Note: the PDK is modified. The flow below ran on ASAP7 with modified .lib files, in which the cells' delays, pin capacitances and power were randomly rescaled. The results are therefore not those of the original ASAP7. The other PDK files (.lef, .gds, wire RC) are unchanged.

**src/rtl/gpio_logic_array.sv**
```systemverilog
// rtl/gpio_logic_array.sv - NCH-channel synchronised, debounced two-input logic block for GPIO pins

module gpio_logic_array_db #(
    parameter int SYNC_STAGES = 2,
    parameter int DB_CYCLES   = 4
) (
    input  logic clk,
    input  logic rst,
    input  logic raw_i,
    output logic d_o
);
    localparam int DB_W = ($clog2(DB_CYCLES + 1) > 1) ? $clog2(DB_CYCLES + 1) : 1;

    logic [SYNC_STAGES-1:0] sync_q;
    logic                   s;

    always_ff @(posedge clk) begin
        if (rst) begin
            sync_q <= '0;
        end else begin
            sync_q <= {sync_q[SYNC_STAGES-2:0], raw_i};
        end
    end

    assign s = sync_q[SYNC_STAGES-1];

    generate
        if (DB_CYCLES == 0) begin : g_bypass
            assign d_o = s;
        end else begin : g_debounce
            localparam logic [DB_W-1:0] CNT_MAX = DB_W'(DB_CYCLES - 1);

            logic [DB_W-1:0] cnt_q, cnt_d;
            logic            d_q, d_d;

            // Any sample equal to the held value restarts the hold window.
            always_comb begin
                cnt_d = '0;
                d_d   = d_q;
                if (s != d_q) begin
                    if (cnt_q == CNT_MAX) begin
                        d_d = s;
                    end else begin
                        cnt_d = cnt_q + 1'b1;
                    end
                end
            end

            always_ff @(posedge clk) begin
                if (rst) begin
                    cnt_q <= '0;
                    d_q   <= 1'b0;
                end else begin
                    cnt_q <= cnt_d;
                    d_q   <= d_d;
                end
            end

            assign d_o = d_q;
        end
    endgenerate
endmodule

module gpio_logic_array #(
    parameter int NCH         = 4,
    parameter int SYNC_STAGES = 2,
    parameter int DB_CYCLES   = 4
) (
    input  logic             clk,
    input  logic             rst,
    input  logic [NCH-1:0]   a,
    input  logic [NCH-1:0]   b,
    input  logic [2*NCH-1:0] mode,
    output logic [NCH-1:0]   out,
    output logic [NCH-1:0]   oeb
);
    logic [NCH-1:0]   da, db;
    logic [2*NCH-1:0] mode_q;
    logic [NCH-1:0]   da_prev_q;
    logic [NCH-1:0]   out_q, out_d;
    logic [NCH-1:0]   oeb_q;

    for (genvar c = 0; c < NCH; c++) begin : g_ch
        gpio_logic_array_db #(
            .SYNC_STAGES(SYNC_STAGES),
            .DB_CYCLES  (DB_CYCLES)
        ) u_db_a (
            .clk  (clk),
            .rst  (rst),
            .raw_i(a[c]),
            .d_o  (da[c])
        );

        gpio_logic_array_db #(
            .SYNC_STAGES(SYNC_STAGES),
            .DB_CYCLES  (DB_CYCLES)
        ) u_db_b (
            .clk  (clk),
            .rst  (rst),
            .raw_i(b[c]),
            .d_o  (db[c])
        );
    end

    always_comb begin
        out_d = out_q;
        for (int c = 0; c < NCH; c++) begin
            case (mode_q[2*c +: 2])
                2'b00: out_d[c] = da[c] & db[c];
                2'b01: out_d[c] = da[c] | db[c];
                2'b10: out_d[c] = da[c] ^ db[c];
                2'b11: begin
                    // Only a rising da seen while db is high toggles; others are dropped.
                    if (da[c] && !da_prev_q[c] && db[c]) begin
                        out_d[c] = ~out_q[c];
                    end
                end
                default: out_d[c] = out_q[c];
            endcase
        end
    end

    always_ff @(posedge clk) begin
        if (rst) begin
            mode_q    <= '0;
            da_prev_q <= '0;
            out_q     <= '0;
            oeb_q     <= '1;
        end else begin
            mode_q    <= mode;
            da_prev_q <= da;
            out_q     <= out_d;
            oeb_q     <= '0;
        end
    end

    assign out = out_q;
    assign oeb = oeb_q;
endmodule

```
**config.mk**
```make
export PLATFORM = asap7
export DESIGN_NAME = gpio_logic_array
export DESIGN_NICKNAME = d
export VERILOG_FILES = /design/src/rtl/gpio_logic_array.sv
export SDC_FILE = /design/constraint.sdc
export NUM_CORES = 1
export LEC_CHECK = 0
export ABC_AREA = 1
export BUFFER_PORTS_ARGS = -buffer_cell BUFx4_ASAP7_75t_R
export CAP_MARGIN = 0
export CORE_ASPECT_RATIO = 1.75
export CORE_MARGIN = 2
export CORE_UTILIZATION = 45
export CORNER = WC
export DETAILED_ROUTE_END_ITERATION = 16
export GPL_TIMING_DRIVEN = 0
export PLACE_DENSITY = 0.67
export RECOVER_POWER = 100
export SLEW_MARGIN = 10
export SYNTH_ARGS = -nofsm -noshare
export SYNTH_HDL_FRONTEND = slang
export SYNTH_HIERARCHICAL = 1
export SYNTH_MINIMUM_KEEP_SIZE = 0
export SYNTH_SLANG_ARGS = --single-unit
export TNS_END_PERCENT = 50
export WC_NLDM_LIB_FILES = /design/modified/asap7sc7p5t_AO_RVT_SS_nldm_211120.lib /design/modified/asap7sc7p5t_INVBUF_RVT_SS_nldm_220122.lib /design/modified/asap7sc7p5t_OA_RVT_SS_nldm_211120.lib /design/modified/asap7sc7p5t_SIMPLE_RVT_SS_nldm_211120.lib /design/modified/asap7sc7p5t_SEQ_RVT_SS_nldm_220123.lib
```
**constraint.sdc**
```tcl
# times in ps, capacitances in fF
create_clock -name clk -period 270 [get_ports clk]
set_input_delay 0 -clock clk [delete_from_list [all_inputs] [get_ports clk]]
set_output_delay 0 -clock clk [all_outputs]
set_load 10 [all_outputs]
```
**asap7_excerpts/config.mk**
```make
# From asap7/config.mk (excerpt)
# The design's config.mk overrides what is set with ?=.
export DONT_USE_CELLS          = *x1p*_ASAP7* *xp*_ASAP7*
export DONT_USE_CELLS          += SDF* ICG*
export PLACE_DENSITY ?= 0.60
export MIN_ROUTING_LAYER       ?= M2
export MIN_CLK_ROUTING_LAYER   ?= M4
export MAX_ROUTING_LAYER       ?= M7
```
**asap7_excerpts/tech.lef**
```lef
# From asap7/lef/asap7_tech_1x_201209.lef (excerpt)
LAYER M2
  TYPE ROUTING ;
  DIRECTION HORIZONTAL ;
  WIDTH 0.018 ;
  PITCH 0.045 0.036 ;
END M2
LAYER M3
  TYPE ROUTING ;
  DIRECTION VERTICAL ;
  PITCH 0.036 ;
  WIDTH 0.018 ;
END M3
LAYER M4
  TYPE ROUTING ;
  DIRECTION HORIZONTAL ;
  PITCH 0.048 ;
  WIDTH 0.024 ;
END M4
LAYER M5
  TYPE ROUTING ;
  DIRECTION VERTICAL ;
  PITCH 0.048 ;
  WIDTH 0.024 ;
END M5
LAYER M6
  TYPE ROUTING ;
  DIRECTION HORIZONTAL ;
  PITCH 0.064 ;
  WIDTH 0.032 ;
END M6
LAYER M7
  TYPE ROUTING ;
  DIRECTION VERTICAL ;
  PITCH 0.064 ;
  WIDTH 0.032 ;
  TYPE ROUTING ;
  DIRECTION VERTICAL ;
END M7
# From asap7/lef/asap7sc7p5t_28_R_1x_220121a.lef (excerpt)
SITE asap7sc7p5t
  CLASS CORE ;
  SIZE 0.054 BY 0.270 ;
END asap7sc7p5t
```
**asap7_excerpts/setRC.tcl**
```tcl
# From asap7/setRC.tcl (excerpt)
# kohm/um and fF/um, for estimates until the routed wires are extracted.
set_layer_rc -layer M2 -resistance 4.62311E-02 -capacitance 1.84542E-01
set_layer_rc -layer M3 -resistance 3.63251E-02 -capacitance 1.53955E-01
set_layer_rc -layer M4 -resistance 2.03083E-02 -capacitance 1.89434E-01
set_layer_rc -layer M5 -resistance 1.93005E-02 -capacitance 1.71593E-01
set_layer_rc -layer M6 -resistance 1.18619E-02 -capacitance 1.76146E-01
set_layer_rc -layer M7 -resistance 1.25311E-02 -capacitance 1.47030E-01
set_wire_rc -signal -resistance 3.23151E-02 -capacitance 1.73323E-01
set_wire_rc -clock -resistance 5.13971E-02 -capacitance 1.44549E-01
```
**asap7_excerpts/modified/cells.lib**
```liberty
/* modified .lib: these are not the original PDK's values */
/* Excerpt of the modified library that the flow read. It holds, for a selection of cell families,
   the type with the most total area after synthesis of run 1. It also covers part of the worst
   setup path after layout of run 1. Delay tables are given for some arcs of that path, cut to the
   rows and columns near its slews and loads. Further tables are examples, with their first few
   index points only. All files have the units and conditions of the first. Everything else is left
   out. */
/* /design/modified/asap7sc7p5t_AO_RVT_SS_nldm_211120.lib (modified) */
library (asap7sc7p5t_AO_RVT_SS_nldm_211120) {
  delay_model : table_lookup;
  capacitive_load_unit (1,ff);
  leakage_power_unit : "1pW";
  time_unit : "1ps";
  voltage_unit : "1V";
  input_threshold_pct_fall : 50;
  input_threshold_pct_rise : 50;
  nom_voltage : 0.63;
  output_threshold_pct_fall : 50;
  output_threshold_pct_rise : 50;
  slew_lower_threshold_pct_fall : 10;
  slew_lower_threshold_pct_rise : 10;
  slew_upper_threshold_pct_fall : 90;
  slew_upper_threshold_pct_rise : 90;
  lu_table_template (delay_template_7x7_x1) {
    variable_1 : input_net_transition;
    variable_2 : total_output_net_capacitance;
  }
  cell (AO31x2_ASAP7_75t_R) {
    area : 0.23328;
    leakage_power () {
      value : 2156.13;
    }
    pin (Y) {
      direction : output;
      function : "(A1 * A2 * A3) + (B)";
      max_capacitance : 92.16;
    }
    pin (A1) {
      direction : input;
      capacitance : 1.08634;
      rise_capacitance : 1.0772;
      fall_capacitance : 1.08634;
    }
    pin (A2) {
      direction : input;
      capacitance : 1.00934;
      rise_capacitance : 1.00934;
      fall_capacitance : 1.00686;
    }
    pin (A3) {
      direction : input;
      capacitance : 0.999455;
      rise_capacitance : 0.999455;
      fall_capacitance : 0.994552;
    }
    pin (B) {
      direction : input;
      capacitance : 0.910773;
      rise_capacitance : 0.910773;
      fall_capacitance : 0.910328;
    }
  }
  cell (AOI21x1_ASAP7_75t_R) {
    area : 0.11664;
    pin (Y) {
      direction : output;
      function : "(!A1 * !B) + (!A2 * !B)";
      max_capacitance : 23.04;
      timing () {
        related_pin : "A2";
        timing_sense : negative_unate;
        timing_type : combinational;
        cell_rise (delay_template_7x7_x1) {
          index_1 ("10, 20");
          index_2 ("0.36, 0.72");
          values ( \
            "12.7949, 14.9539", \
            "15.1101, 17.3163" \
          );
        }
      }
    }
    pin (A1) {
      direction : input;
      capacitance : 1.09122;
      rise_capacitance : 1.08206;
      fall_capacitance : 1.09122;
    }
    pin (A2) {
      direction : input;
      capacitance : 0.938473;
      rise_capacitance : 0.938473;
      fall_capacitance : 0.936089;
    }
    pin (B) {
      direction : input;
      capacitance : 1.13033;
      rise_capacitance : 1.13033;
      fall_capacitance : 1.12809;
    }
  }
}
/* /design/modified/asap7sc7p5t_INVBUF_RVT_SS_nldm_220122.lib (modified) */
library (asap7sc7p5t_INVBUF_RVT_SS_nldm_211120) {
  lu_table_template (delay_template_7x7_x1) {
    variable_1 : input_net_transition;
    variable_2 : total_output_net_capacitance;
  }
  cell (BUFx2_ASAP7_75t_R) {
    area : 0.0729;
    leakage_power () {
      value : 848.655;
    }
    pin (Y) {
      direction : output;
      function : "A";
      max_capacitance : 92.16;
    }
    pin (A) {
      direction : input;
      capacitance : 0.66858;
      rise_capacitance : 0.66858;
      fall_capacitance : 0.668415;
    }
  }
  cell (BUFx6f_ASAP7_75t_R) {
    area : 0.1458;
    pin (Y) {
      direction : output;
      function : "A";
      max_capacitance : 184.32;
      timing () {
        related_pin : "A";
        timing_sense : positive_unate;
        timing_type : combinational;
        cell_rise (delay_template_7x7_x1) {
          index_1 ("40, 80");
          index_2 ("2.88, 5.76");
          values ( \
            "24.8363, 27.6728", \
            "31.892, 34.8764" \
          );
        }
      }
    }
    pin (A) {
      direction : input;
      capacitance : 1.4774;
      rise_capacitance : 1.4774;
      fall_capacitance : 1.47579;
    }
  }
  cell (INVx1_ASAP7_75t_R) {
    area : 0.04374;
    leakage_power () {
      value : 551.583;
    }
    pin (Y) {
      direction : output;
      function : "!A";
      max_capacitance : 46.08;
    }
    pin (A) {
      direction : input;
      capacitance : 0.74082;
      rise_capacitance : 0.74082;
      fall_capacitance : 0.739983;
    }
  }
  cell (INVx2_ASAP7_75t_R) {
    area : 0.05832;
    pin (Y) {
      direction : output;
      function : "!A";
      max_capacitance : 92.16;
      timing () {
        related_pin : "A";
        timing_sense : negative_unate;
        timing_type : combinational;
        cell_rise (delay_template_7x7_x1) {
          index_1 ("20, 40, 80");
          index_2 ("2.88, 5.76");
          values ( \
            "20.552, 30.3888", \
            "27.6055, 38.3344", \
            "36.9418, 52.0494" \
          );
        }
      }
    }
    pin (A) {
      direction : input;
      capacitance : 1.41998;
      rise_capacitance : 1.41998;
      fall_capacitance : 1.41779;
    }
  }
}
/* /design/modified/asap7sc7p5t_OA_RVT_SS_nldm_211120.lib (modified) */
library (asap7sc7p5t_OA_RVT_SS_nldm_211120) {
  lu_table_template (delay_template_7x7_x1) {
    variable_1 : input_net_transition;
    variable_2 : total_output_net_capacitance;
  }
  cell (OAI21x1_ASAP7_75t_R) {
    area : 0.11664;
    pin (Y) {
      direction : output;
      function : "(!A1 * !A2) + (!B)";
      max_capacitance : 46.08;
      timing () {
        related_pin : "A1";
        timing_sense : negative_unate;
        timing_type : combinational;
        cell_rise (delay_template_7x7_x1) {
          index_1 ("10, 20, 40, 80");
          index_2 ("0.72, 1.44, 2.88");
          values ( \
            "16.8534, 21.6004, 31.0609", \
            "19.9394, 24.6984, 34.1762", \
            "25.3895, 31.0381, 40.4138", \
            "32.4932, 39.8066, 52.4702" \
          );
        }
      }
    }
    pin (A1) {
      direction : input;
      capacitance : 1.17219;
      rise_capacitance : 1.17219;
      fall_capacitance : 1.16107;
    }
    pin (A2) {
      direction : input;
      capacitance : 0.996778;
      rise_capacitance : 0.996778;
      fall_capacitance : 0.994649;
    }
    pin (B) {
      direction : input;
      capacitance : 1.33102;
      rise_capacitance : 1.32997;
      fall_capacitance : 1.33102;
    }
  }
  cell (OAI22x1_ASAP7_75t_R) {
    area : 0.1458;
    leakage_power () {
      value : 1035.93;
    }
    pin (Y) {
      direction : output;
      function : "(!A1 * !A2) + (!B1 * !B2)";
      max_capacitance : 46.08;
    }
    pin (A1) {
      direction : input;
      capacitance : 1.12447;
      rise_capacitance : 1.11549;
      fall_capacitance : 1.12447;
    }
    pin (A2) {
      direction : input;
      capacitance : 1.28226;
      rise_capacitance : 1.28226;
      fall_capacitance : 1.27997;
    }
    pin (B1) {
      direction : input;
      capacitance : 1.0262;
      rise_capacitance : 1.0262;
      fall_capacitance : 1.02334;
    }
    pin (B2) {
      direction : input;
      capacitance : 1.18386;
      rise_capacitance : 1.18386;
      fall_capacitance : 1.17127;
    }
  }
}
/* /design/modified/asap7sc7p5t_SIMPLE_RVT_SS_nldm_211120.lib (modified) */
library (asap7sc7p5t_SIMPLE_RVT_SS_nldm_211120) {
  lu_table_template (delay_template_7x7_x1) {
    variable_1 : input_net_transition;
    variable_2 : total_output_net_capacitance;
  }
  power_lut_template (power_template_7x7_x1) {
    variable_1 : input_transition_time;
    variable_2 : total_output_net_capacitance;
  }
  cell (AND3x4_ASAP7_75t_R) {
    area : 0.20412;
    leakage_power () {
      value : 3960.81;
    }
    pin (Y) {
      direction : output;
      function : "(A * B * C)";
      max_capacitance : 184.32;
      timing () {
        related_pin : "A";
        timing_sense : positive_unate;
        timing_type : combinational;
        cell_rise (delay_template_7x7_x1) {
          index_1 ("5, 10");
          index_2 ("2.88, 5.76");
          values ( \
            "36.8645, 43.4883", \
            "38.1994, 44.8428" \
          );
        }
      }
      internal_power () {
        related_pin : "C";
        rise_power (power_template_7x7_x1) {
          index_1 ("5, 10, 20");
          index_2 ("2.88, 5.76, 11.52");
          values ( \
            "0.401116, 0.412657, 0.428083", \
            "0.399127, 0.410856, 0.426169", \
            "0.393979, 0.405777, 0.421733" \
          );
        }
      }
    }
    pin (A) {
      direction : input;
      capacitance : 0.808796;
      rise_capacitance : 0.808391;
      fall_capacitance : 0.808796;
    }
    pin (B) {
      direction : input;
      capacitance : 0.772247;
      rise_capacitance : 0.772247;
      fall_capacitance : 0.743629;
    }
    pin (C) {
      direction : input;
      capacitance : 0.799966;
      rise_capacitance : 0.799966;
      fall_capacitance : 0.769552;
    }
  }
  cell (NAND2x1_ASAP7_75t_R) {
    area : 0.08748;
    leakage_power () {
      value : 458.955;
    }
    pin (Y) {
      direction : output;
      function : "(!A) + (!B)";
      max_capacitance : 46.08;
      timing () {
        related_pin : "B";
        timing_sense : negative_unate;
        timing_type : combinational;
        cell_fall (delay_template_7x7_x1) {
          index_1 ("10, 20, 40, 80");
          index_2 ("0.72, 1.44");
          values ( \
            "10.0541, 13.0808", \
            "12.8332, 16.2819", \
            "16.5649, 21.3008", \
            "21.2042, 27.7008" \
          );
        }
      }
    }
    pin (A) {
      direction : input;
      capacitance : 1.15612;
      rise_capacitance : 1.15612;
      fall_capacitance : 1.11552;
    }
    pin (B) {
      direction : input;
      capacitance : 1.15556;
      rise_capacitance : 1.15544;
      fall_capacitance : 1.15556;
    }
  }
  cell (NOR2x2_ASAP7_75t_R) {
    area : 0.1458;
    leakage_power () {
      value : 2299.3;
    }
    pin (Y) {
      direction : output;
      function : "(!A * !B)";
      max_capacitance : 92.16;
      timing () {
        related_pin : "A";
        timing_sense : negative_unate;
        timing_type : combinational;
        cell_rise (delay_template_7x7_x1) {
          index_1 ("5, 10");
          index_2 ("1.44, 2.88, 5.76");
          values ( \
            "16.4369, 21.9976, 32.977", \
            "18.3477, 23.9471, 34.9676" \
          );
        }
      }
      internal_power () {
        related_pin : "B";
        rise_power (power_template_7x7_x1) {
          index_1 ("5, 10");
          index_2 ("1.44, 2.88, 5.76");
          values ( \
            "0.655236, 0.664295, 0.670487", \
            "0.643812, 0.656463, 0.666466" \
          );
        }
      }
    }
    pin (A) {
      direction : input;
      capacitance : 1.84633;
      rise_capacitance : 1.79371;
      fall_capacitance : 1.84633;
    }
    pin (B) {
      direction : input;
      capacitance : 1.96576;
      rise_capacitance : 1.96576;
      fall_capacitance : 1.96319;
    }
  }
  cell (XOR2x1_ASAP7_75t_R) {
    area : 0.17496;
    leakage_power () {
      value : 1391.42;
    }
    pin (Y) {
      direction : output;
      function : "(A * !B) + (!A * B)";
      max_capacitance : 46.08;
      timing () {
        related_pin : "A";
        timing_sense : positive_unate;
        timing_type : combinational;
        when : "!B";
        cell_rise (delay_template_7x7_x1) {
          index_1 ("5, 10");
          index_2 ("0.72, 1.44, 2.88");
          values ( \
            "19.0746, 22.9401, 30.3162", \
            "20.4567, 24.3205, 31.6927" \
          );
        }
      }
    }
    pin (A) {
      direction : input;
      capacitance : 1.52019;
      rise_capacitance : 1.52019;
      fall_capacitance : 1.50257;
    }
    pin (B) {
      direction : input;
      capacitance : 1.52849;
      rise_capacitance : 1.52849;
      fall_capacitance : 1.47838;
    }
  }
}
/* /design/modified/asap7sc7p5t_SEQ_RVT_SS_nldm_220123.lib (modified) */
library (asap7sc7p5t_SEQ_RVT_SS_nldm_220123) {
  lu_table_template (delay_template_7x7) {
    variable_1 : input_net_transition;
    variable_2 : total_output_net_capacitance;
  }
  power_lut_template (passive_power_template_7x1) {
    variable_1 : input_transition_time;
  }
  cell (DFFHQNx1_ASAP7_75t_R) {
    area : 0.2916;
    leakage_power () {
      value : 2298.22;
    }
    pin (QN) {
      direction : output;
      function : "IQN";
      max_capacitance : 46.08;
      timing () {
        related_pin : "CLK";
        timing_sense : non_unate;
        timing_type : rising_edge;
        cell_fall (delay_template_7x7) {
          index_1 ("20, 40, 80");
          index_2 ("2.88, 5.76");
          values ( \
            "97.6756, 117.109", \
            "104.643, 124.08", \
            "115.48, 134.915" \
          );
        }
      }
    }
    pin (CLK) {
      direction : input;
      capacitance : 0.482369;
      rise_capacitance : 0.482292;
      fall_capacitance : 0.482369;
      internal_power () {
        when : "(!D * !QN)";
        fall_power (passive_power_template_7x1) {
          index_1 ("5, 10, 20");
          values ( \
            "0.546075, 0.543531, 0.538573" \
          );
        }
      }
    }
    pin (D) {
      direction : input;
      capacitance : 0.566704;
      rise_capacitance : 0.566704;
      fall_capacitance : 0.56015;
    }
    ff (IQN,IQNN) {
      clocked_on : "CLK";
      next_state : "!D";
    }
  }
}
```
Results with the modified .lib:
### Word-level counts from Yosys, hierarchy flattened

Cells that the tools add are included.

| word-level totals | value |
|---|---|
| bits in registers | 68 |
| input bits | 18 |
| output and inout bits | 8 |
| word-level logic and storage cells | 136 |

| cells by class | value |
|---|---|
| add/sub/neg operators | 8 |
| equality and inequality tests | 32 |
| muxes and demuxes | 9 |
| bitwise gates (word level) | 24 |
| reduce and logical (&&, ||, !) cells | 32 |

Operators by type and width:

| kind | count |
|---|---|
| $add A3 B1 Y3 const B | 8 |
| $eq A3 B2 Y1 const B | 8 |
| $reduce_or A3 Y1 | 8 |
| $eq A2 B2 Y1 const B | 8 |
| $pmux W1 S4 | 4 |
| $reduce_and A2 Y1 | 8 |
| $not A1 Y1 | 12 |
| $eq A2 B1 Y1 const B | 4 |
| $logic_and A1 B1 Y1 | 8 |
| $logic_not A2 Y1 | 4 |
| $ne A1 B1 Y1 | 8 |
| $ne A2 B2 Y1 const B | 4 |
| $and A1 B1 Y1 | 4 |
| $logic_not A1 Y1 | 4 |
| $mux W1 | 4 |
| $mux W4 | 1 |
| $or A1 B1 Y1 | 4 |
| $xor A1 B1 Y1 | 4 |

### Longest topological paths before layout

Gate-level depths: netlist of run 1.

| logic depth | value |
|---|---|
| word-level depth | 5 |
| gate-level depth with buffers | 6 |
| depth with buffers taken out | 6 |

### Cells and area by module

The synthesis of run 1 kept the hierarchy.

By module, submodules not included:

| module | times used | cells each | area an instance (um^2) | seq. area each (um^2) |
|---|---|---|---|---|
| gpio_logic_array_db | 8 | 22 | 3.703 | 1.750 |
| gpio_logic_array | 1 | 99 | 13.078 | 4.957 |

### Least setup slack after synthesis of run 1

OpenSTA, ideal clock, no wires.

| timing path | value |
|---|---|
| kind | register to register |
| start | register g_ch[0].u_db_a.g_debounce.d_q |
| end | register out_q[0], in the netlist out[0] |
| setup time | 30.6 ps |
| data arrival time | 248.2 ps |
| data required time | 239.4 ps |
| setup slack | -8.8 ps |
| cell stages (with the launch flop) | 7 |
| buffers on the path | 0 |
| period minus slack after synthesis | 278.8 ps |
| cell sequence | DFFHQNx1 > INVx2 > NAND2x2 > NOR2x1 > OAI21x1 > NAND2x1 > AOI21x1 |

| between the ends | value |
|---|---|
| word-level cells in the longest chain between the ends | 3 |
| elaborated cells between the ends (all ways) | 7 |
| those cells by class | 1 x eq/ne; 1 x mux; 3 x bitwise; 2 x reduce/logical |

RTL lines:

| item | RTL line | text |
|---|---|---|
| start: declaration | 34 | `logic d_q, d_d;` |
| start signal: assignment | 52 | `d_q <= 1'b0;` |
| start signal: assignment | 55 | `d_q <= d_d;` |
| branches (longest 3 deep; another with $pmux W1 S4) | - |  |
| end signal: assignment | 132 | `out_q <= out_d;` |
| end: declaration | 80 | `logic [NCH-1:0] out_q, out_d;` |

Several ways; the timed one is not identified.
A chain may end at the register's enable or synchronous reset.

### Worst setup path after layout of run 1

| timing path | value |
|---|---|
| start | register g_ch[0].u_db_b.g_debounce.d_q |
| end | register out_q[0], in the netlist out[0] |

| between the ends | value |
|---|---|
| word-level cells in the longest chain between the ends | 2 |
| elaborated cells between the ends (all ways) | 6 |
| those cells by class | 1 x eq/ne; 1 x mux; 3 x bitwise; 1 x reduce/logical |

RTL lines:

| item | RTL line | text |
|---|---|---|
| start: declaration | 34 |  |
| start signal: assignment | 52 |  |
| start signal: assignment | 55 |  |
| $xor A1 B1 Y1, or another cell as far along | 111 | `2'b10: out_d[c] = da[c] ^ db[c];` |
| $pmux W1 S4 or $ne A2 B2 Y1 (tied branches) | - |  |

Parallel ways exist; a longest one is shown, timed or not.

### Use of the excerpt's cells after synthesis of run 1

Instances and area:

| library cell | count | area (um^2) |
|---|---|---|
| DFFHQNx1 | 65 | 18.954 |
| AND3x4 | 16 | 3.266 |
| NOR2x2 | 20 | 2.916 |
| AO31x2 | 8 | 1.866 |
| AOI21x1 | 12 | 1.400 |
| NAND2x1 | 16 | 1.400 |
| XOR2x1 | 8 | 1.400 |
| INVx1 | 25 | 1.094 |
| INVx2 | 16 | 0.933 |
| OAI22x1 | 4 | 0.583 |
| OAI21x1 | 4 | 0.467 |
| BUFx2 | 4 | 0.292 |
| other types (9) | 77 | 8.136 |
| total | 275 | 42.705 |

### Slew, load and delay along the final worst setup path of run 1

With extracted wires. A load is pins plus wire; the timer also models wire resistance, so a delay can differ from the table's value at that load.

| launch | value |
|---|---|
| kind | register to register |
| launch clock arrival | 69.7 ps |

Arc by arc:

| library cell | arc | transitions | input wire delay (ps) | slew at the input (ps) | load capacitance (fF) | cell delay (ps) | output arrival (ps) |
|---|---|---|---|---|---|---|---|
| DFFHQNx1 | CLK to QN | rise to fall | 0.0 | 25.6 | 2.96 | 100.1 | 169.8 |
| INVx2 | A to Y | fall to rise | 0.1 | 57.0 | 4.72 | 39.5 | 209.4 |
| BUFx6f | A to Y | rise to rise | 0.3 | 51.3 | 4.28 | 28.0 | 237.7 |
| OAI22x1 | B2 to Y | rise to fall | 0.5 | 13.8 | 1.23 | 18.0 | 256.2 |
| OAI21x1 | A1 to Y | fall to rise | 0.1 | 37.9 | 1.20 | 28.5 | 284.8 |
| NAND2x1 | B to Y | rise to fall | 0.1 | 34.5 | 1.13 | 18.0 | 302.8 |
| AOI21x1 | A2 to Y | fall to rise | 0.1 | 19.6 | 0.63 | 16.6 | 319.6 |

| end of the path | value |
|---|---|
| data arrival time | 319.6 ps |
| data required time | 317.9 ps |
| setup slack | -1.7 ps |

Results with the modified .lib:
==> impl_results.md, run 1 <==
* Status: finished with violations
* Failing checks: setup timing
* Mapped Nets at 293
* GRT Overall Usage at 3.93%
* Die width at 11.4 µm
* Worst-margin pin slew at 126 ps
* Worst-Skew Late Latency at 69 ps
* Sequential fraction of the synthesis area at 44.4%
* Clock H-tree levels at 3
* Global-route wire length before repair at 972 µm
* Cells after Synth at 275
* Area share of the largest cell type after synthesis at 44.4%
* Clock root buffer: BUFx4
* Core Rows at 47
* Design area at 54.7 µm²
* Core ar. at 92.5 µm²
* Via/cell ratio at 4.89
* Clk buf depth at 2
* Ports at 26
* CP max stage delay at 100 ps
* Die Area at 192 µm²
* Critical path peak fanout at 3
* RSZ-0062 raised after global routing: true
* HP Class: primary input to flip-flop
* Initial core utilization at 46.2%
* Final core occ at 59.1%
* Minimum clock period at 272 ps
* CP arrival at 320 ps
* NumNets Final at 397
* Synth-to-Final Area Change at 28.1%
* Slew margin rel. at 60.6%
* Crit path cell chain: INVx2, BUFx6f, OAI22x1, OAI21x1, NAND2x1, AOI21x1
* Vias in the first global route at 2457
* F_max at 3680 MHz
* Chip height at 16.9 µm
* Final setup fails at 1
* # DRC at 0
* Final max-slew violation count at 0
* Slowest-stage cell, CP: DFFHQNx1
* Buffers on Ports at 25
* Wire length per cell at 1.16 µm
* Yosys top cell by area: DFFHQNx1
* Power Density at 9200 nW/µm²
* Pin count of the biggest net entering global routing at 27
* Fin. Hold Viols at 0
* Clock sinks at 65
* Yosys reg bits at 65
* Worst Skew at 4.68 ps
* Setup ws final at -1.69 ps
* YS warnings at 40
* Number of antenna-violating nets in the routed design at 0
* RD Place Congestion at 0.516
* Final wirelength at 553 µm
* Share of cells above drive strength 1 at 52.6%
* WHS at 2.48 ps
* Post-synth cell types at 21
* Post-synthesis cell area at 42.7 µm²
* Part of the cycle the worst path needs at 101%
* Cts bufs inserted at 9
* Worst Path Required at 318 ps
* Max VDD drop at 2.19 mV
* First DRT Iteration DRCs at 33
* DP Area at 48.0 µm²
* Post-Synthesis Mean Instance Area at 0.155 µm²
* Antenna cells at 0
* First-pass DRT Iterations at 4
* Synth top area cells: DFFHQNx1, AND3x4, NOR2x2
* Detailed Place HPWL at 403 µm
* Leakage power at 470 nW
* Crit Path Class: flip-flop to flip-flop
* Clk slew on worst S/H paths at 26 ps
* Max Cap Viol at 0
* Type of origin of the critical path: flip-flop
* CTS tree: built
* Via count at 2337
* Gr ovfl total at 0
* CP endpoint kind: flip-flop
-- through the flow --
stage	total power, mW	cells	setup WS [ps]	TNS [ps]
2_1_floorplan	0.320	275	-1.83	-7.00
3_3_place_gp	0.331	394	-11.7	-43.3
3_5_place_dp	0.331	394	-15.5	-55.1
4_1_cts	0.505	465	-5.93	-9.69
5_1_grt	0.515	478	-12.0	-29.8
6_report	0.503	478	-1.69	-1.69
-- placed cells by master, fill, tap and decap left out, drive strengths merged --
cell,instances
NOR2,44
OAI22,4
NAND2,20
DFFHQN,65
AOI22,4
AO31,8
XOR2,8
AOI21,12
AND3,24
BUF,112
AND2,20
NAND3,8
INV,51
OAI21,4
-- worst max-delay path: cells and delay by family (launching register included) --
kind,cells,cell delay [ps]
flip-flops,1,100
buffers and inverters,2,67
AO/OA/AOI/OAI,3,63
AND/OR/NAND/NOR,1,18
-- state kept, by name, summed over array words and instances (netlist names) --
register,flops
g_ch.u_db_b/d_o,4
g_ch.u_db_a/sync_q,8
g_ch.u_db_a/d_o,4
da_prev_q,4
g_ch.u_db_a/g_debounce.cnt_q,12
g_ch.u_db_b/g_debounce.cnt_q,12
oeb,1
g_ch.u_db_b/sync_q,8
out,4
mode_q,8
-- worst paths after layout --
path | start | endpoint | slack (ps) | cells past startpoint
setup / recovery | g_ch[0].u_db_b/d_o$_SDFFE_PP0P_ | out[0]$_SDFFE_PP0P_ | -2 | 6
setup reg to reg | g_ch[0].u_db_b/d_o$_SDFFE_PP0P_ | out[0]$_SDFFE_PP0P_ | -2 | 6
hold / removal | mode[3] | mode_q[3]$_SDFF_PP0_ | 2 | 5
hold reg to reg | g_ch[1].u_db_a/sync_q[0]$_SDFF_PP0_ | g_ch[1].u_db_a/sync_q[1]$_SDFF_PP0_ | 75 | 1
-- final cells by class --
type	count	area, µm²
fillers	516	37.8
multi-input cells	156	20.5
flip-flops and latches	65	19.0
repair buffers	93	7.74
well taps	94	2.74
inverters	49	2.61
clock buffers	14	1.59
plain buffers	5	0.379
clock inverters	2	0.131
-- power breakdown --
part / internal (mW) / leakage, nW / total (mW) / switching (mW)
Clock: 0.0893 / 13.4 / 0.172 / 0.0826
Sequential: 0.277 / 125 / 0.282 / 0.00554
Combinational: 0.0285 / 332 / 0.0487 / 0.0199
Total: 0.394 / 470 / 0.503 / 0.108
-- kinds of logic (layout without fill, tap and decap cells) --
kind of cell,after synthesis,after routing,share of synthesized area [%]
AND/OR/NAND/NOR,116,116,33.9
flip-flops,65,65,44.4
buffers and inverters,54,163,7.00
AO/OA/AOI/OAI,32,32,11.5
XOR/XNOR,8,8,3.28
-- synthesized netlist by cell type --
| master | n |
|---|---|
| AND2x2 | 12 |
| AND2x4 | 8 |
| AND3x1 | 8 |
| AND3x4 | 16 |
| AO31x2 | 8 |
| AOI21x1 | 12 |
| AOI22x1 | 4 |
| BUFx2 | 4 |
| BUFx3 | 1 |
| DFFHQNx1 | 65 |
| INVx1 | 25 |
| INVx2 | 16 |
| INVx3 | 8 |
| NAND2x1 | 16 |
| NAND2x2 | 4 |
| NAND3x1 | 8 |
| NOR2x1 | 24 |
| NOR2x2 | 20 |
| OAI21x1 | 4 |
| OAI22x1 | 4 |
| XOR2x1 | 8 |
-- routing by layer --
layer	up-vias	wire length [µm]	part of all wire (%)	track usage, %
M1	1046	-	-	-
M3	42	293	53	8.52
M5	0	29	5.2	2.34
M7	-	0	0	0
M4	24	32	5.8	1.60
M6	0	0	0	0
M2	1225	198	36	6.62
-- timing repair --
item	CTS	global route
pin swaps	0	3
setup endpoints to repair	4	4
hold buffers	38	7
resized for setup	0	1
setup buffers	17	6
endpoints found under the hold margin	19	7
(Power assumes the default switching activity.)
==> inputs of run 2 (changes only) <==
Settings changed: CTS_BUF_LIST set to BUFx2_ASAP7_75t_R.
Results with the modified .lib:
==> impl_results.md, run 2 (same netlist as run 1, synthesis figures left out) <==
* Antenna cells at 0 (unchanged)
* CTS tree: built (unchanged)
* Clock sinks at 65 (unchanged)
* Core ar. at 92.5 µm² (unchanged)
* Type of origin of the critical path: flip-flop (unchanged)
* Worst path bufs/invs at 1 (was 2)
* # DRC at 0 (unchanged)
* Buffers on Ports at 25 (unchanged)
* Crit path cell chain: INVx2, NAND2x2, NOR2x1, OAI21x1, NAND2x1, AOI21x1 (was INVx2, BUFx6f, OAI22x1, OAI21x1, NAND2x1, AOI21x1)
* Synth-to-Final Area Change at 26.5% (was 28.1%)
* Hold path endpoint: mode_q[5]$_SDFF_PP0_ (was mode_q[3]$_SDFF_PP0_)
* Via/cell ratio at 4.84 (was 4.89)
* Die Area at 192 µm² (unchanged)
* Clock H-tree levels at 3 (unchanged)
* Flop-to-flop setup slack at -2 ps (about the same)
* Share of cells above drive strength 1 at 52.6% (about the same)
* Number of antenna-violating nets in the routed design at 0 (unchanged)
* Final setup fails at 2 (was 1)
* Family with the most delay on the worst path: flip-flops (unchanged)
* Most frequent cells in the layout: BUFx2, DFFHQNx1, NOR2x1, INVx1, BUFx4 (was BUFx2, DFFHQNx1, BUFx4, NOR2x1, INVx1)
* Final max-slew violation count at 0 (unchanged)
* Worst Skew at 7.06 ps (was 4.68 ps)
* Power Density at 8340 nW/µm² (was 9200 nW/µm²)
* Hold path depth at 6 (was 5)
* Max VDD drop at 1.88 mV (was 2.19 mV)
* R2R Path End: out[3]$_SDFFE_PP0P_ (was out[0]$_SDFFE_PP0P_)
* Slew margin rel. at 60.7% (was 60.6%)
* Status: finished with violations (unchanged)
* Grt peak-use layer: M3 (unchanged)
* Part of the cycle the worst path needs at 101% (about the same)
* Core Rows at 47 (unchanged)
* Wire length per cell at 1.13 µm (was 1.16 µm)
* Grt M3 use at 8.49% (was 8.52%)
* Gr ovfl total at 0 (unchanged)
* HP Class: primary input to flip-flop (unchanged)
* Worst-Skew Late Latency at 75 ps (was 69 ps)
* Crit Path Class: flip-flop to flip-flop (unchanged)
* Placed insts at 394 (unchanged)
* Ports at 26 (unchanged)
* Reg-to-Reg Start: g_ch[3].u_db_a/d_o$_SDFFE_PP0P_ (was g_ch[0].u_db_b/d_o$_SDFFE_PP0P_)
* Failing checks: setup timing (unchanged)
* First DRT Iteration DRCs at 43 (was 33)
* Final wirelength at 545 µm (was 553 µm)
* GRT Overall Usage at 3.90% (was 3.93%)
* F_max at 3670 MHz (was 3680 MHz)
* RSZ-0062 raised after global routing: true (unchanged)
* Detailed Place HPWL at 403 µm (unchanged)
* Wire length on M2 at 193 µm (was 198 µm)
* PnR Total Power at 0.451 mW (was 0.503 mW)
* Global-route wire length before repair at 971 µm (was 972 µm)
* RD Place Congestion at 0.516 (unchanged)
* First-pass DRT Iterations at 2 (was 4)
* Critical path peak fanout at 5 (was 3)
* Slowest-stage cell, CP: DFFHQNx1 (unchanged)
* Max Cap Viol at 0 (unchanged)
* WL M3 at 290 µm (was 293 µm)
* CP arrival at 323 ps (was 320 ps)
* CP max stage delay at 98 ps (was 100 ps)
* Initial core utilization at 46.2% (unchanged)
* Cts bufs inserted at 9 (unchanged)
* Fin. Hold Viols at 0 (unchanged)
* Vias in the first global route at 2468 (was 2457)
* Leakage power at 460 nW (was 470 nW)
* Via count at 2333 (was 2337)
* Minimum clock period at 272 ps (about the same)
* Setup TNS at -3.75 ps (was -1.69 ps)
* Worst reg2reg path depth at 6 (unchanged)
* Pin count of the biggest net entering global routing at 27 (unchanged)
* Hold path start: mode[5] (was mode[3])
* Worst-margin pin slew at 126 ps (about the same)
* NumNets Final at 401 (was 397)
* Largest regs: g_ch.u_db_a/g_debounce.cnt_q (12), g_ch.u_db_b/g_debounce.cnt_q (12) (unchanged)
* Routing usage on M2 at 6.61% (was 6.62%)
* Chip height at 16.9 µm (unchanged)
* DR WL M4 at 32 µm (unchanged)
* Worst Path Required at 321 ps (was 318 ps)
* Clk buf depth at 2 (unchanged)
* Clock root buffer: BUFx2 (was BUFx4)
* WHS at 6.89 ps (was 2.48 ps)
* Clk slew on worst S/H paths at 39 ps (was 26 ps)
* Most common cell after layout, fill and taps aside: BUFx2 (unchanged)
* Die width at 11.4 µm (unchanged)
* CP endpoint kind: flip-flop (unchanged)
* Fin cells at 482 (was 478)
* M4 Usage GRT at 1.60% (unchanged)
* Setup ws final at -2.24 ps (was -1.69 ps)
==> run 2: cell types whose count changed in the layout (fill, tap and decap cells not counted), sizes merged <==
| cell | delta |
|---|---|
| INV | +3 |
| BUF | +1 |
==> run 2: worst min-delay path, cell delays in order <==
cell	delay (ps)
BUFx2	18
BUFx4	28
BUFx2	21
INVx1	10
BUFx2	18
NOR2x1	12
==> run 2: worst max path at each step <==
stage,slack (ps),cells past startpoint,start,endpoint
after floorplan,-2,6,g_ch[0].u_db_a/d_o$_SDFFE_PP0P_,out[0]$_SDFFE_PP0P_
after CTS,-4,6,g_ch[3].u_db_a/d_o$_SDFFE_PP0P_,out[3]$_SDFFE_PP0P_
final,-2,6,g_ch[3].u_db_a/d_o$_SDFFE_PP0P_,out[3]$_SDFFE_PP0P_
after global placement,-12,6,g_ch[1].u_db_a/d_o$_SDFFE_PP0P_,out[1]$_SDFFE_PP0P_
after detailed placement,-15,6,g_ch[0].u_db_a/d_o$_SDFFE_PP0P_,out[0]$_SDFFE_PP0P_
after global routing,-14,6,g_ch[3].u_db_a/d_o$_SDFFE_PP0P_,out[3]$_SDFFE_PP0P_
==> run 2: layout make-up <==
class,instances,area (µm²)
buffer,5,0.379
clock buffer,11,0.802
clock inverter,5,0.262
fill,523,38.5
inverter,49,2.64
multi-input combinational,156,20.3
sequential,65,19.0
tap,94,2.74
timing repair buffer,97,7.95
==> run 2: repair_timing <==
item	in CTS	in global routing
setup endpoints to repair	4	9
endpoints found under the hold margin	25	1
gates resized for setup	0	3
setup buffers	15	6
hold buffers	50	1
pin swaps	2	1
==> run 2: layer usage <==
| layer | share of wire [%] | up-vias |
|---|---|---|
| M1 | - | 1054 |
| M3 | 53 | 45 |
| M2 | 35 | 1215 |
| M4 | 5.9 | 19 |
| M6 | 0 | 0 |
| M5 | 5.1 | 0 |
| M7 | 0 | - |
==> run 2: stage by stage <==
stage | utilization, % | cell area (µm²) | setup WS (ps)
after global routing | 58.4 | 54.0 | -13.9
after detailed placement | 51.9 | 48.0 | -15.5
after floorplan | - | 42.7 | -1.83
after global placement | 51.9 | 48.0 | -11.7
after CTS | 58.2 | 53.9 | -3.88
final | 58.4 | 54.0 | -2.24
==> run 2: power breakdown <==
part	internal, mW	switching, mW	total, mW	leakage [nW]
clock network	0.0399	0.0802	0.120	6.87
registers	0.275	0.00556	0.281	125
logic	0.0292	0.0201	0.0495	328
total	0.344	0.106	0.451	460
==> inputs of run 3 (changes only) <==
Settings changed: ABC_AREA 1 to unset, CORE_MARGIN 2 to 1.5.
Results with the modified .lib:
==> impl_results.md, run 3 <==
* Status: finished with violations (unchanged)
* Failing checks: setup timing (unchanged)
* Worst-margin pin slew at 79.0 ps (was 126 ps)
* Number of antenna-violating nets in the routed design at 0 (unchanged)
* Pin count of the biggest net entering global routing at 15 (was 27)
* Family with the most delay on the worst path: flip-flops (unchanged)
* Clock H-tree levels at 3 (unchanged)
* Post-synthesis cell area at 36.1 µm² (was 42.7 µm²)
* Final wirelength at 541 µm (was 545 µm)
* Leakage power at 380 nW (was 460 nW)
* CP endpoint kind: flip-flop (unchanged)
* GRT Overall Usage at 4.96% (was 3.90%)
* Core ar. at 78.4 µm² (was 92.5 µm²)
* Clk slew on worst S/H paths at 36 ps (was 39 ps)
* Cts bufs inserted at 9 (unchanged)
* Clk buf depth at 2 (unchanged)
* Worst Path Required at 338 ps (was 321 ps)
* Fin. Hold Viols at 0 (unchanged)
* Sequential fraction of the synthesis area at 52.5% (was 44.4%)
* Post-synth cell types at 20 (was 21)
* Type of origin of the critical path: flip-flop (unchanged)
* Max Cap Viol at 0 (unchanged)
* Setup slack at placement at -27.5 ps (was -15.5 ps)
* Power Density at 9380 nW/µm² (was 8340 nW/µm²)
* CP max stage delay at 96 ps (was 98 ps)
* Clock root buffer: BUFx2 (unchanged)
* Global-route wire length before repair at 935 µm (was 971 µm)
* Slowest-stage cell, CP: DFFHQNx1 (unchanged)
* Final max-slew violation count at 0 (unchanged)
* Initial core utilization at 46.0% (was 46.2%)
* Most frequent cells in the layout: BUFx2, DFFHQNx1, INVx1, AND3x1, BUFx4 (was BUFx2, DFFHQNx1, NOR2x1, INVx1, BUFx4)
* PnR Total Power at 0.435 mW (was 0.451 mW)
* Share of cells above drive strength 1 at 49.4% (was 52.6%)
* Predominant post-synthesis flop cell: DFFHQNx1 (unchanged)
* Part of the cycle the worst path needs at 109% (was 101%)
* Yosys reg bits at 65 (unchanged)
* Most frequent cell after synthesis: DFFHQNx1 (unchanged)
* Worst-Skew Late Latency at 74 ps (was 75 ps)
* Worst Skew at 7.54 ps (was 7.06 ps)
* Setup ws final at -24.2 ps (was -2.24 ps)
* HP Class: primary input to flip-flop (unchanged)
* Critical path peak fanout at 4 (was 5)
* CTS tree: built (unchanged)
* Cells after Synth at 255 (was 275)
* Detailed Place HPWL at 367 µm (was 403 µm)
* Synth-to-Final Area Change at 28.7% (was 26.5%)
* First-pass DRT Iterations at 2 (unchanged)
* Ports at 26 (unchanged)
* Die width at 9.77 µm (was 11.4 µm)
* Area share of the largest cell type after synthesis at 52.5% (was 44.4%)
* Flop-to-flop setup slack at -24 ps (was -2 ps)
* NumNets Final at 369 (was 401)
* RD Place Congestion at 0.502 (was 0.516)
* DP Area at 41.2 µm² (was 48.0 µm²)
* Buffers on Ports at 25 (unchanged)
* Chip height at 14.8 µm (was 16.9 µm)
* F_max at 3400 MHz (was 3670 MHz)
* Antenna cells at 0 (unchanged)
* Setup TNS at -68.9 ps (was -3.75 ps)
* First DRT Iteration DRCs at 24 (was 43)
* Fillers at 456 (was 523)
* Post-Synthesis Mean Instance Area at 0.141 µm² (was 0.155 µm²)
* Yosys top cell by area: DFFHQNx1 (unchanged)
* Largest regs: g_ch.u_db_a/g_debounce.cnt_q (12), g_ch.u_db_b/g_debounce.cnt_q (12) (unchanged)
* Worst path bufs/invs at 1 (unchanged)
* # DRC at 0 (unchanged)
* Max VDD drop at 3.02 mV (was 1.88 mV)
* Post-synth top cells: DFFHQNx1, INVx1, AND3x1 (was DFFHQNx1, INVx1, NOR2x1)
* Mapped Nets at 273 (was 293)
* Most common cell after layout, fill and taps aside: BUFx2 (unchanged)
* CP arrival at 362 ps (was 323 ps)
* Via count at 2283 (was 2333)
* Synth top area cells: DFFHQNx1, XOR2x2, AND3x1 (was DFFHQNx1, AND3x4, NOR2x2)
* Slew margin rel. at 75.3% (was 60.7%)
* WHS at 7.00 ps (was 6.89 ps)
* Die Area at 145 µm² (was 192 µm²)
* Wire length per cell at 1.23 µm (was 1.13 µm)
* Clock sinks at 65 (unchanged)
* RSZ-0062 raised after global routing: true (unchanged)
* Crit path cell chain: INVx2, AND3x1, OR3x1, OA21x2, OA211x2 (was INVx2, NAND2x2, NOR2x1, OAI21x1, NAND2x1, AOI21x1)
* Async SR Flop Fraction at 0% (unchanged)
* Gr ovfl total at 0 (unchanged)
* Core Rows at 43 (was 47)
* Crit Path Class: flip-flop to flip-flop (unchanged)
* Final setup fails at 4 (was 2)
* YS warnings at 40 (unchanged)
* Design area at 46.4 µm² (was 54.0 µm²)
* Via/cell ratio at 5.19 (was 4.84)
* Vias in the first global route at 2333 (was 2468)
* Minimum clock period at 294 ps (was 272 ps)
==> run 3: routing by layer <==
metal  wire length [µm]  global-route usage, %  share of wire [%]  up-vias
M3                  275                   9.94                 51       72
M1                    -                      -                  -     1014
M2                  214                   9.45                 40     1178
M5                   23                   2.79                4.3        0
M6                    0                      0                  0        0
M4                   27                   2.14                5.0       19
M7                    0                      0                  0        -
==> run 3: stage by stage <==
step / cells / utilization, %
global route: 440 / 59.2
CTS: 438 / 59.1
global placement: 366 / 52.5
detailed placement: 366 / 52.5
finish: 440 / 59.2
floorplan: 255 / -
==> run 3: what timing repair did <==
action,4_1_cts,5_1_grt
setup buffers,8,2
endpoints found under the setup margin,4,7
hold endpoints to repair,27,0
cloned,0,0
gates resized for setup,0,1
hold buffers,50,0
pin swaps,6,2
==> run 3: path summary, 6_finish.rpt <==
path / start / endpoint / depth (start not counted)
max: g_ch[2].u_db_b/d_o$_SDFFE_PP0P_ / out[2]$_SDFFE_PP0P_ / 5
min: rst / out[1]$_SDFFE_PP0P_ / 4
max reg2reg: g_ch[2].u_db_b/d_o$_SDFFE_PP0P_ / out[2]$_SDFFE_PP0P_ / 5
min reg2reg: g_ch[2].u_db_a/sync_q[0]$_SDFF_PP0_ / g_ch[2].u_db_a/sync_q[1]$_SDFF_PP0_ / 1
==> run 3: worst register-to-register path, delay by kind of cell (launching register included) <==
family | cells | stage delay [ps]
buffers and inverters | 1 | 29
DFF | 1 | 96
AOI/OAI and AO/OA | 2 | 79
and+or+nand+nor | 2 | 85
==> run 3: kinds of logic after synthesis <==
family / Yosys count / synth area share (%)
compound gates: 22 / 6.55
xor+xnor: 16 / 7.11
buf+inv: 42 / 5.82
flops: 65 / 52.5
simple gates: 110 / 28.0
==> run 3: where the power goes <==
part	switching [mW]	total (mW)	leakage, nW	internal [mW]
Sequential	0.00476	0.280	125	0.276
Clock	0.0746	0.113	5.64	0.0383
Combinational	0.0155	0.0420	249	0.0263
==> run 3: layout make-up <==
cell class              count  area (µm²)  area share [%]
well taps                  86        2.51            5.40
clock buffers              12       0.875            1.89
plain buffers               4       0.292           0.628
clock inverters             2      0.0875           0.189
flip-flops and latches     65        19.0            40.8
multi-input cells         148        15.0            32.4
repair buffers             85        6.93            14.9
inverters                  38        1.75            3.77
